### src/rtl/nand_seq_pkg.sv
// Shared types and constants for the NAND-based XOR/XNOR sequencer.
// Holds the FSM and step encodings plus per-mode step counts.
package nand_seq_pkg;

    typedef enum logic [1:0] {
        IDLE = 2'd0,
        EVAL = 2'd1,
        DONE = 2'd2
    } state_t;

    typedef enum logic [2:0] {
        S0 = 3'd0,
        S1 = 3'd1,
        S2 = 3'd2,
        S3 = 3'd3,
        S4 = 3'd4,
        S5 = 3'd5
    } step_t;

    localparam int STEPS_XNOR = 5;
    localparam int STEPS_XOR  = 6;

    // XNOR finishes at S4; XOR needs the extra inverting step S5
    function automatic step_t last_step(input logic mode);
        if (mode)
            return step_t'(3'(STEPS_XNOR - 1));
        return step_t'(3'(STEPS_XOR - 1));
    endfunction

endpackage

### src/rtl/nand_gate.sv
// Single 2-input NAND evaluator shared by every step of the sequencer.
// Purely combinational.
module nand_gate (
    output logic out,
    input  logic in1,
    input  logic in2
);

    assign out = ~(in1 & in2);

endmodule

### src/rtl/nand_xor_sequencer.sv
// Bit-serial XOR/XNOR built from one shared NAND gate, one NAND per cycle.
// Bits are processed LSB first; result is held between operations.
module nand_xor_sequencer
    import nand_seq_pkg::*;
#(
    parameter int WIDTH = 4
) (
    input  logic             clk,
    input  logic             rst,
    input  logic             start,
    input  logic             mode,
    input  logic [WIDTH-1:0] a,
    input  logic [WIDTH-1:0] b,
    output logic             busy,
    output logic             done,
    output logic [WIDTH-1:0] result
);

    localparam int IDX_W = (WIDTH > 1) ? $clog2(WIDTH) : 1;
    localparam logic [IDX_W-1:0] LAST_IDX = IDX_W'(WIDTH - 1);

    state_t           state;
    state_t           state_n;
    step_t            step;
    logic [IDX_W-1:0] idx;
    logic [WIDTH-1:0] a_q;
    logic [WIDTH-1:0] b_q;
    logic             mode_q;
    logic             x;
    logic             y;
    logic             w;
    logic             u;
    logic             z;
    logic             a_bit;
    logic             b_bit;
    logic             in1;
    logic             in2;
    logic             nand_out;
    logic             accept;
    logic             bit_end;

    assign a_bit = a_q[idx];
    assign b_bit = b_q[idx];

    always_comb begin
        state_n = state;
        busy    = (state != IDLE);
        done    = (state == DONE);
        accept  = (state == IDLE) && start;
        bit_end = (state == EVAL) && (step == last_step(mode_q));
        unique case (state)
            IDLE: if (start) state_n = EVAL;
            EVAL: if (bit_end && idx == LAST_IDX) state_n = DONE;
            DONE: state_n = IDLE;
            default: state_n = IDLE;
        endcase
    end

    // Operand mux: each step routes two stored/operand bits into the NAND
    always_comb begin
        in1 = 1'b0;
        in2 = 1'b0;
        unique case (step)
            S0: begin in1 = a_bit; in2 = a_bit; end
            S1: begin in1 = b_bit; in2 = b_bit; end
            S2: begin in1 = y;     in2 = x;     end
            S3: begin in1 = a_bit; in2 = b_bit; end
            S4: begin in1 = w;     in2 = u;     end
            S5: begin in1 = z;     in2 = z;     end
            default: ;
        endcase
    end

    nand_gate u_nand (
        .out (nand_out),
        .in1 (in1),
        .in2 (in2)
    );

    always_ff @(posedge clk) begin
        if (rst)
            state <= IDLE;
        else
            state <= state_n;
    end

    always_ff @(posedge clk) begin
        if (rst) begin
            a_q    <= '0;
            b_q    <= '0;
            mode_q <= 1'b0;
            result <= '0;
            idx    <= '0;
            step   <= S0;
            x      <= 1'b0;
            y      <= 1'b0;
            w      <= 1'b0;
            u      <= 1'b0;
            z      <= 1'b0;
        end else if (accept) begin
            a_q    <= a;
            b_q    <= b;
            mode_q <= mode;
            result <= '0;
            idx    <= '0;
            step   <= S0;
        end else if (state == EVAL) begin
            unique case (step)
                S0:      x <= nand_out;
                S1:      y <= nand_out;
                S2:      w <= nand_out;
                S3:      u <= nand_out;
                default: z <= nand_out;
            endcase
            if (bit_end) begin
                result[idx] <= nand_out;
                step        <= S0;
                if (idx != LAST_IDX)
                    idx <= idx + IDX_W'(1);
            end else begin
                step <= step_t'(step + 3'd1);
            end
        end
    end

endmodule

### config.mk
export PLATFORM = ihp-sg13g2
export DESIGN_NAME = nand_xor_sequencer
export DESIGN_NICKNAME = d
export VERILOG_FILES = /design/src/rtl/nand_seq_pkg.sv /design/src/rtl/nand_gate.sv /design/src/rtl/nand_xor_sequencer.sv
export SDC_FILE = /design/constraint.sdc
export NUM_CORES = 1
export LEC_CHECK = 0
export ABC_AREA = 1
export BUFFER_PORTS_ARGS = -buffer_cell sg13g2_buf_2
export CAP_MARGIN = 25
export CORE_MARGIN = 30
export CORE_UTILIZATION = 51
export DETAILED_ROUTE_END_ITERATION = 10
export GPL_ROUTABILITY_DRIVEN = 0
export HOLD_SLACK_MARGIN = 0.08
export PLACE_DENSITY = 0.83
export SLEW_MARGIN = 10
export SYNTH_ARGS = -nofsm -noshare
export SYNTH_HDL_FRONTEND = slang
export SYNTH_HIERARCHICAL = 1
export SYNTH_SLANG_ARGS = --single-unit
### constraint.sdc
create_clock -name clk -period 1.51 [get_ports clk]
set_input_delay 0 -clock clk [delete_from_list [all_inputs] [get_ports clk]]
set_output_delay 0 -clock clk [all_outputs]
set_load 0.05 [all_outputs]
### ihp-sg13g2_excerpts/config.mk
# Some lines of ihp-sg13g2/config.mk
# A value set with ?= is a default, which the design's own settings replace.
export DONT_USE_CELLS += \
sg13g2_lgcp_1 \
sg13g2_sighold \
sg13g2_slgcp_1 \
sg13g2_dfrbp_2
export CORE_MARGIN ?= 17.5
export PLACE_DENSITY ?= 0.65
export MIN_ROUTING_LAYER    ?= Metal2
export MAX_ROUTING_LAYER    ?= Metal5
### ihp-sg13g2_excerpts/tech.lef
# Some lines of ihp-sg13g2/lef/sg13g2_tech.lef
LAYER Metal2
  TYPE ROUTING ;
  DIRECTION VERTICAL ;
  PITCH 0.48 ;
  WIDTH 0.20 ;
END Metal2
LAYER Metal3
  TYPE ROUTING ;
  DIRECTION HORIZONTAL ;
  PITCH 0.42 ;
  WIDTH 0.20 ;
END Metal3
LAYER Metal4
  TYPE ROUTING ;
  DIRECTION VERTICAL ;
  PITCH 0.48 ;
  WIDTH 0.20 ;
END Metal4
LAYER Metal5
  TYPE ROUTING ;
  DIRECTION HORIZONTAL ;
  PITCH 0.42 ;
  WIDTH 0.20 ;
END Metal5
# Some lines of ihp-sg13g2/lef/sg13g2_stdcell.lef
SITE CoreSite
  CLASS CORE ;
  SIZE 0.48 BY 3.78 ;
END CoreSite
### ihp-sg13g2_excerpts/setRC.tcl
# Some lines of ihp-sg13g2/setRC.tcl
# kohm/um and pF/um, for estimates until the routed wires are extracted.
set_layer_rc -layer Metal2 -resistance 2.53519E-03 -capacitance 1.69121E-04
set_layer_rc -layer Metal3 -resistance 1.54329E-03 -capacitance 1.82832E-04
set_layer_rc -layer Metal4 -resistance 6.31424E-04 -capacitance 1.66454E-04
set_layer_rc -layer Metal5 -resistance 6.84051E-04 -capacitance 8.57431E-05
set_wire_rc -signal -resistance 2.07259E-03 -capacitance 1.73072E-04
set_wire_rc -clock -resistance 2.48603E-03 -capacitance 1.44812E-04
### ihp-sg13g2_excerpts/cells.lib
/* Excerpt of the cell library that the flow read, with its values unchanged. It holds, for a
   selection of cell families, the type with the most instances after synthesis. Some cells of the
   worst setup path after synthesis are included. Delay tables are given for some arcs of that path,
   cut to the rows and columns near its slews and loads. Everything else is left out. */
/* ihp-sg13g2/lib/sg13g2_stdcell_typ_1p20V_25C.lib */
library (sg13g2_stdcell_typ_1p20V_25C) {
  delay_model : table_lookup;
  capacitive_load_unit (1,pf);
  leakage_power_unit : "1pW";
  time_unit : "1ns";
  voltage_unit : "1V";
  nom_temperature : 25;
  nom_voltage : 1.2;
  operating_conditions (sg13g2_stdcell_typ_1p20V_25C) {
    process : 1;
    temperature : 25;
    voltage : 1.2;
  }
  lu_table_template (TIMING_DELAY_7x7ds1) {
    variable_1 : input_net_transition;
    variable_2 : total_output_net_capacitance;
  }
  cell (sg13g2_dfrbpq_1) {
    area : 48.9888;
    cell_leakage_power : 510.516;
    pin (Q) {
      direction : "output";
      function : "IQ";
      max_capacitance : 0.3;
      timing () {
        related_pin : "CLK";
        timing_sense : non_unate;
        timing_type : rising_edge;
        cell_rise (TIMING_DELAY_7x7ds1) {
          index_1 ("0.0186, 0.0966");
          index_2 ("0.001, 0.0234, 0.039");
          values ( \
            "0.156312, 0.221556, 0.264872", \
            "0.193883, 0.259702, 0.303134" \
          );
        }
      }
    }
    pin (CLK) {
      direction : "input";
      capacitance : 0.00276968;
    }
    pin (D) {
      direction : "input";
      capacitance : 0.00141962;
    }
    pin (RESET_B) {
      direction : "input";
      capacitance : 0.00508666;
    }
    ff (IQ,IQN) {
      clear : "RESET_B'";
      clocked_on : "CLK";
      next_state : "D";
    }
  }
  cell (sg13g2_inv_1) {
    area : 5.4432;
    cell_leakage_power : 63.0032;
    pin (Y) {
      direction : "output";
      function : "!(A)";
      max_capacitance : 0.3;
      timing () {
        related_pin : "A";
        timing_sense : negative_unate;
        timing_type : combinational;
        cell_rise (TIMING_DELAY_7x7ds1) {
          index_1 ("0.0186, 0.0966");
          index_2 ("0.001, 0.0234, 0.039");
          values ( \
            "0.0205647, 0.0848969, 0.128137", \
            "0.0398334, 0.127379, 0.172342" \
          );
        }
      }
    }
    pin (A) {
      direction : "input";
      capacitance : 0.00286745;
    }
  }
  cell (sg13g2_nand2_1) {
    area : 7.2576;
    cell_leakage_power : 81.2456;
    pin (Y) {
      direction : "output";
      function : "!(A*B)";
      max_capacitance : 0.3;
      timing () {
        related_pin : "A";
        timing_sense : negative_unate;
        timing_type : combinational;
        cell_rise (TIMING_DELAY_7x7ds1) {
          index_1 ("0.0186, 0.0966");
          index_2 ("0.001, 0.0234, 0.039");
          values ( \
            "0.022718, 0.0868603, 0.130096", \
            "0.0437056, 0.129513, 0.174291" \
          );
        }
        cell_fall (TIMING_DELAY_7x7ds1) {
          index_1 ("0.0186, 0.0966, 0.174");
          index_2 ("0.001, 0.0234, 0.039");
          values ( \
            "0.0301493, 0.124142, 0.187883", \
            "0.0529312, 0.165599, 0.230177", \
            "0.0657727, 0.201198, 0.27019" \
          );
        }
      }
    }
    pin (A) {
      direction : "input";
      capacitance : 0.00288593;
    }
    pin (B) {
      direction : "input";
      capacitance : 0.00297812;
    }
  }
  cell (sg13g2_nor2_1) {
    area : 7.2576;
    pin (Y) {
      direction : "output";
      function : "!(A+B)";
      max_capacitance : 0.3;
      timing () {
        related_pin : "B";
        timing_sense : negative_unate;
        timing_type : combinational;
        cell_rise (TIMING_DELAY_7x7ds1) {
          index_1 ("0.0186, 0.0966");
          index_2 ("0.001, 0.0234");
          values ( \
            "0.0354437, 0.167884", \
            "0.0583183, 0.203188" \
          );
        }
      }
    }
    pin (A) {
      direction : "input";
      capacitance : 0.00304068;
    }
    pin (B) {
      direction : "input";
      capacitance : 0.00291906;
    }
  }
  cell (sg13g2_o21ai_1) {
    area : 9.072;
    cell_leakage_power : 126.64;
    pin (Y) {
      direction : "output";
      function : "!((A1+A2)*B1)";
      max_capacitance : 0.3;
    }
    pin (A1) {
      direction : "input";
      capacitance : 0.00337155;
    }
    pin (A2) {
      direction : "input";
      capacitance : 0.0033406;
    }
    pin (B1) {
      direction : "input";
      capacitance : 0.00320963;
    }
  }
}
[Word level (Yosys, flattened, before mapping)]
Cells that the tools add are included.
Cells by class
  add/sub/neg operators: 2
  order comparisons: 2
  equal/unequal tests: 12
  multiplexer cells: 16
  bitwise gates (word level): 4
  reduce and logical (&&, ||, !) cells: 19
Operators by type and width (count)
  3-bit AND reduction: 6
  1-bit case mux with 5 select lines: 2
  3-bit two-way mux: 3
  3-bit by 2-bit == test with 1-bit output, second input constant: 2
  3-bit == test, second input constant: 2
  2-bit OR reduction: 3
  1-bit binary-select mux with 2-bit select: 2
  4-bit bitwise mux: 1
  2-bit == test, second input constant: 2
  1-bit logical AND: 4
  1-bit two-way mux: 4
  2-bit two-way mux: 2
  2-bit inequality test, second input constant: 2
  2-bit case mux with 2 select lines: 1
  2-bit AND reduction: 2
  4-bit OR reduction: 1
  3-bit by 1-bit adder with 3-bit output, second input constant: 1
  3-bit by 1-bit == test with 1-bit output, second input constant: 1
  3-bit == test: 1
  3-bit logical NOT: 1
  2-bit by 3-bit < comparator with 1-bit output, second input constant: 1
  1-bit inverter: 3
  2-bit by 1-bit adder with 2-bit output, second input constant: 1
  1-bit demux with 2-bit select: 1
  6 further kinds: 6
Storage, ports and cells
  register bits: 25
  input port bits: 12
  output and inout port bits: 6
  word-level logic and storage cells: 67

[Logic depth before layout (Yosys ltp)]
  depth after elaboration: 7
  mapped depth: 13
  depth with buffers taken out: 13

[Modules after synthesis]
The synthesis kept the hierarchy.
By module, submodules not included
  nand_xor_sequencer: times used 1, cells each 172, area each 2385.9 um^2, seq. area each 1224.7 um^2
  nand_gate: times used 1, cells each 1, area each 10.9 um^2, seq. area each 0.0 um^2

[Least setup slack after synthesis]
No wires, ideal clock.
  path type: register to register
  start: register idx[0]
  end: register result[1]
  setup time: 118 ps
  data arrival time: 994 ps
  data required time: 1392 ps
  path slack: 398 ps
  cell stages (with the launch flop): 13
  buffers on the path: 0
  clock period less this slack: 1112 ps
  path through: dfrbpq_1 -> inv_1 -> nor2_1 -> nand2_1 -> nand2_1 -> nor2_1 -> nor2b_1 -> nand2_1 -> nand2_1 -> nand2_2 -> inv_1 -> nand4_1 -> nor2b_1
Between the ends
  cells in the longest elaborated chain, start to end: 6
  elaborated cells between the ends (all ways): 14
  classes of those cells: order compare: 2; mux: 9; bitwise: 2; reduce/logical: 1
RTL lines
  from (decl): RTL line nand_xor_sequencer.sv:25  | logic [IDX_W-1:0] idx;
  from (signal assigned): RTL line nand_xor_sequencer.sv:119  | idx <= idx + IDX_W'(1);
  1-bit binary-select mux with 2-bit select, on equally long branches: RTL line nand_xor_sequencer.sv:43, nand_xor_sequencer.sv:42
  1-bit two-way mux, on equally long branches: RTL line nand_xor_sequencer.sv:43, nand_xor_sequencer.sv:42
  1-bit case mux with 5 select lines (*): RTL line nand_xor_sequencer.sv:63  | unique case (step)
  net in1: RTL line nand_xor_sequencer.sv:36  | logic in1;
  1-bit AND (*): RTL line nand_gate.sv:9  | assign out = ~(in1 & in2);
  1-bit inverter (*): RTL line nand_gate.sv:9
  net nand_out: RTL line nand_xor_sequencer.sv:38  | logic nand_out;
  4-bit bitwise mux (*): RTL line nand_xor_sequencer.sv:116  | result[idx] <= nand_out;
  to (signal, indexed assignment): RTL line nand_xor_sequencer.sv:116
  to (decl): RTL line nand_xor_sequencer.sv:16  | output logic [WIDTH-1:0] result
Mark *: on every way through the listed nets, which the timed path passes. The rest lies on a longest branch. The select of a mux whose other input is x is not followed.
A chain may end at the register's enable or synchronous reset.

[Worst setup path after layout]
  start: register state[0]
  end: register a_q[3]
Between the ends
  cells in the longest elaborated chain, start to end: 2
RTL lines
  from (decl): RTL line nand_xor_sequencer.sv:22  | state_t state;
  from (signal assigned): RTL line nand_xor_sequencer.sv:84  | state <= state_n;
  2-bit logical NOT: RTL line nand_xor_sequencer.sv:49  | accept = (state == IDLE) && start;
  1-bit logical AND: RTL line nand_xor_sequencer.sv:49
  to (signal assigned): RTL line nand_xor_sequencer.sv:89  | a_q <= '0;
  to (signal assigned): RTL line nand_xor_sequencer.sv:101  | a_q <= a;
  to (decl): RTL line nand_xor_sequencer.sv:26  | logic [WIDTH-1:0] a_q;
Every way passes these cells.

[Cells and area after synthesis, for the excerpt's cell types]
Instances and area
  nand2_1: count 40, area of all instances 290.3 um^2
  inv_1: count 27, area of all instances 147.0 um^2
  dfrbpq_1: count 25, area of all instances 1224.7 um^2
  o21ai_1: count 18, area of all instances 163.3 um^2
  nor2_1: count 17, area of all instances 123.4 um^2
  types not in the excerpt (15): count 46, area of all instances 448.2 um^2
  all cells: count 173, area of all instances 2396.8 um^2

[Worst setup path after synthesis, arc by arc]
No wires, ideal clock.
Launch
  path type: register to register
  launch clock arrival: 0.0000 ns
Arc by arc
  dfrbpq_1: timing arc CLK to Q, transitions rise to rise, slew at the input 0.0000 ns, load 0.0120 pF, arc delay 0.1794 ns, output arrival 0.1794 ns
  inv_1: timing arc A to Y, transitions rise to fall, slew at the input 0.0594 ns, load 0.0116 pF, arc delay 0.0614 ns, output arrival 0.2408 ns
  nor2_1: timing arc B to Y, transitions fall to rise, slew at the input 0.0485 ns, load 0.0121 pF, arc delay 0.1122 ns, output arrival 0.3530 ns
  nand2_1: timing arc A to Y, transitions rise to fall, slew at the input 0.1202 ns, load 0.0029 pF, arc delay 0.0668 ns, output arrival 0.4198 ns
  nand2_1: timing arc B to Y, transitions fall to rise, slew at the input 0.0475 ns, load 0.0030 pF, arc delay 0.0423 ns, output arrival 0.4621 ns
  nor2_1: timing arc A to Y, transitions rise to fall, slew at the input 0.0315 ns, load 0.0028 pF, arc delay 0.0340 ns, output arrival 0.4962 ns
  nor2b_1: timing arc A to Y, transitions fall to rise, slew at the input 0.0268 ns, load 0.0059 pF, arc delay 0.0672 ns, output arrival 0.5634 ns
  nand2_1: timing arc A to Y, transitions rise to fall, slew at the input 0.0686 ns, load 0.0028 pF, arc delay 0.0535 ns, output arrival 0.6168 ns
  nand2_1: timing arc A to Y, transitions fall to rise, slew at the input 0.0383 ns, load 0.0057 pF, arc delay 0.0426 ns, output arrival 0.6594 ns
  nand2_2: timing arc A to Y, transitions rise to fall, slew at the input 0.0374 ns, load 0.0159 pF, arc delay 0.0672 ns, output arrival 0.7267 ns
  inv_1: timing arc A to Y, transitions fall to rise, slew at the input 0.0614 ns, load 0.0154 pF, arc delay 0.0808 ns, output arrival 0.8074 ns
  nand4_1: timing arc B to Y, transitions rise to fall, slew at the input 0.0760 ns, load 0.0022 pF, arc delay 0.1003 ns, output arrival 0.9077 ns
  nor2b_1: timing arc B_N to Y, transitions fall to fall, slew at the input 0.0796 ns, load 0.0014 pF, arc delay 0.0861 ns, output arrival 0.9938 ns
End of the path
  data arrival time: 0.9938 ns
  data required time: 1.3920 ns
  path slack: 0.3981 ns

==> flow_summary.ini <==
[drt]
vias = 1138
detail_route.wl_per_cell_um = 16.8
via_per_inst = 4.84
drt-metal2-wl_um = 2160
drt_wl_total_um = 3950
metal3_wirelength_um = 1750
first_pass_iters = 4
wl_metal4_um = 47
drt_iter0_markers = 37
postRouteAntennaNets = 0
drc = 0

[global_route]
grt_antenna_before_repair = 0
grt-ovfl-total = 0
track_usage_pct = 3.45
grt_max_degree = 9
grt_pass1_vias = 1095
grt_pass1_wl_um = 6200

[final_layout]
filler_cell_count = 260
regArea_um2 = 1220
stdcell_count = 235
final_cell_mix = nand2_1 (40), inv_1 (30), dfrbpq_1 (25), tiehi (25), buf_2 (22)
multi_input_area_um2 = 991
nNetsFinal = 246
drive_above_1_share_pct = 11.9
antenna_cells = 0
layout_commonest_cell = nand2_1
stdcell_area_um2 = 2980
area_delta_synth_final_pct = 24.3

[worst_setup_path]
cp-start-kind = flop
cp-end-kind = flop
timing.critical_path.slowest_cell_delay_ps = 380
critical_path_class = reg -> reg
r2r_cells = 8
crit_arrival_ps = 1430
cp_max_fo = 8
path_cells = nor2_1 > inv_1 > nor2b_1 > nor2_2 > buf_1 > nand2_1 > o21ai_1 > dlygate4sd3_1
worstPathRequired_ps = 1610
critPathSlowestCell = dlygate4sd3_1

[run]
drv_cap = 0

[clock_network]
clk_pin_slew_ps = 70
ctsHoldBuffers = 11
htree_num_levels = 2
clock_sinks = 25
clk_path_buf_depth = 2
post_cts_resized = 0
clk_latency_ps = 210
cts_setup_buffers = 0
cts_buffers = 5
cts_tree = done
cts_root_buffer = buf_2

[sta]
setup_slack_ps = 177
period_needed_ps = 1330
setup-violations-final = 0
grt_setup_unrepaired = false
maxSlewViolCount = 0
setup_tns_ps = 0
fin_crit_sh_pct = 88.3
skew_ps = 1.89
drv_fanout = 0
tightestPinTransition_ps = 291
timing.fmax_mhz = 750
slew_headroom_pct = 88.4
finalHoldViolCount = 0

[power]
p_clk_share_pct = 16.3
powerDensity_nw_per_um2 = 424
swShare_pct = 17.0
p_leak_nw = 114
vdd_drop_max_uv = 4050
p_sw_mw = 0.215
comb_power_share_pct = 9.6
p_int_mw = 1.05
power_frac_seq_pct = 74.1
power.total_mw = 1.26

[logic_synthesis]
synth_area_um2 = 2400
syn-instance-count = 173
synth_area_leaders = dfrbpq_1 (51%), nand2_1 (12%), o21ai_1 (6.8%)
avgSynthCellArea_um2 = 13.9
synth_flop_cell = dfrbpq_1
yosysUniqueCellTypes = 20
ys_warn_count = 4
ys_seq_area_share_pct = 51.1
synth_top_area_share_pct = 51.1
synth.largest_area_cell = dfrbpq_1
ys_ff_latch = 25

[worst_hold_path]
whs_path_depth = 4
holdCritPathClass = in -> reg

[die]
tap_cells = 0
fp.dieW_um = 129
start_util_pct = 51.7
core-area_um2 = 4640
core.rowCount = 18
ios = 18
dieHeight_um = 129
dieArea_um2 = 16500

[place]
preCtsSetupSlack_ps = 234
portBuffers = 17
dp.cells = 216
post-dp-hpwl_um = 3080
placed_area_um2 = 2740

[outcome]
status = finished clean
cells in the mapped netlist, types with 3 or more instances:
cell	count
a21oi_1	11
inv_1	27
nand3_1	10
nand4_1	4
nor2b_1	6
dfrbpq_1	25
nand2_1	40
nor3_1	3
nand2_2	3
o21ai_1	18
nor2_1	17
logic make-up after synthesis:
group                  share of synthesized area (%)
other                                          0.303
XOR/XNOR                                        1.21
flip-flops                                      51.1
AO/OA/AOI/OAI                                   11.0
buffers and inverters                           7.27
AND/OR/NAND/NOR                                 29.1
power groups by stage:
stage / sequential [mW] / combinational, mW / clock [mW]
after detailed placement: 0.954 / 0.102 / 0
after global placement: 0.954 / 0.101 / 0
after floorplan: 0.950 / 0.0748 / 0
after CTS: 0.935 / 0.120 / 0.213
after global routing: 0.936 / 0.135 / 0.233
final: 0.936 / 0.121 / 0.206
cell type report:
type / instances / area share, %
inverter: 28 / 5.30
sequential: 25 / 41.1
tie: 25 / 6.09
clock buffer: 5 / 1.52
timing repair buffer: 32 / 12.2
multi-input combinational: 117 / 33.3
clock inverter: 3 / 0.548
per-layer routing:
layer	share of wire (%)	track usage, %	up-vias
Metal3	44	5.60	10
Metal5	0	0	-
Metal4	1.2	0	0
Metal1	-	-	667
Metal2	55	8.52	461
worst paths after layout:
path	to	slack [ps]	from
max	a_q[3]	180	state[0]
min	state[0]	90	start
max reg2reg	a_q[3]	180	state[0]
min reg2reg	b_q[0]	300	b_q[0]
per-stage QoR:
step | utilization [%] | hold slack (ps)
final | 64.2 | 87.2
after global routing | 64.2 | 93.1
after CTS | 64.2 | 84.9
after detailed placement | 59.0 | 147
after global placement | 59.0 | 143
after floorplan | - | 55.9
flip-flops by register name, summed over array words and instances, names as in the netlist:
name,flops
state,2
w,1
mode_q,1
u,1
y,1
step,3
z,1
b_q,4
a_q,4
idx,2
x,1
result,4
critical path: cells and delay by family, from the launching register on:
family / cells / cell delay, ps
buffers and inverters: 3 / 610
DFF: 1 / 230
AOI/OAI and AO/OA: 1 / 50
and+or+nand+nor: 4 / 340
(Power assumes the default switching activity.)
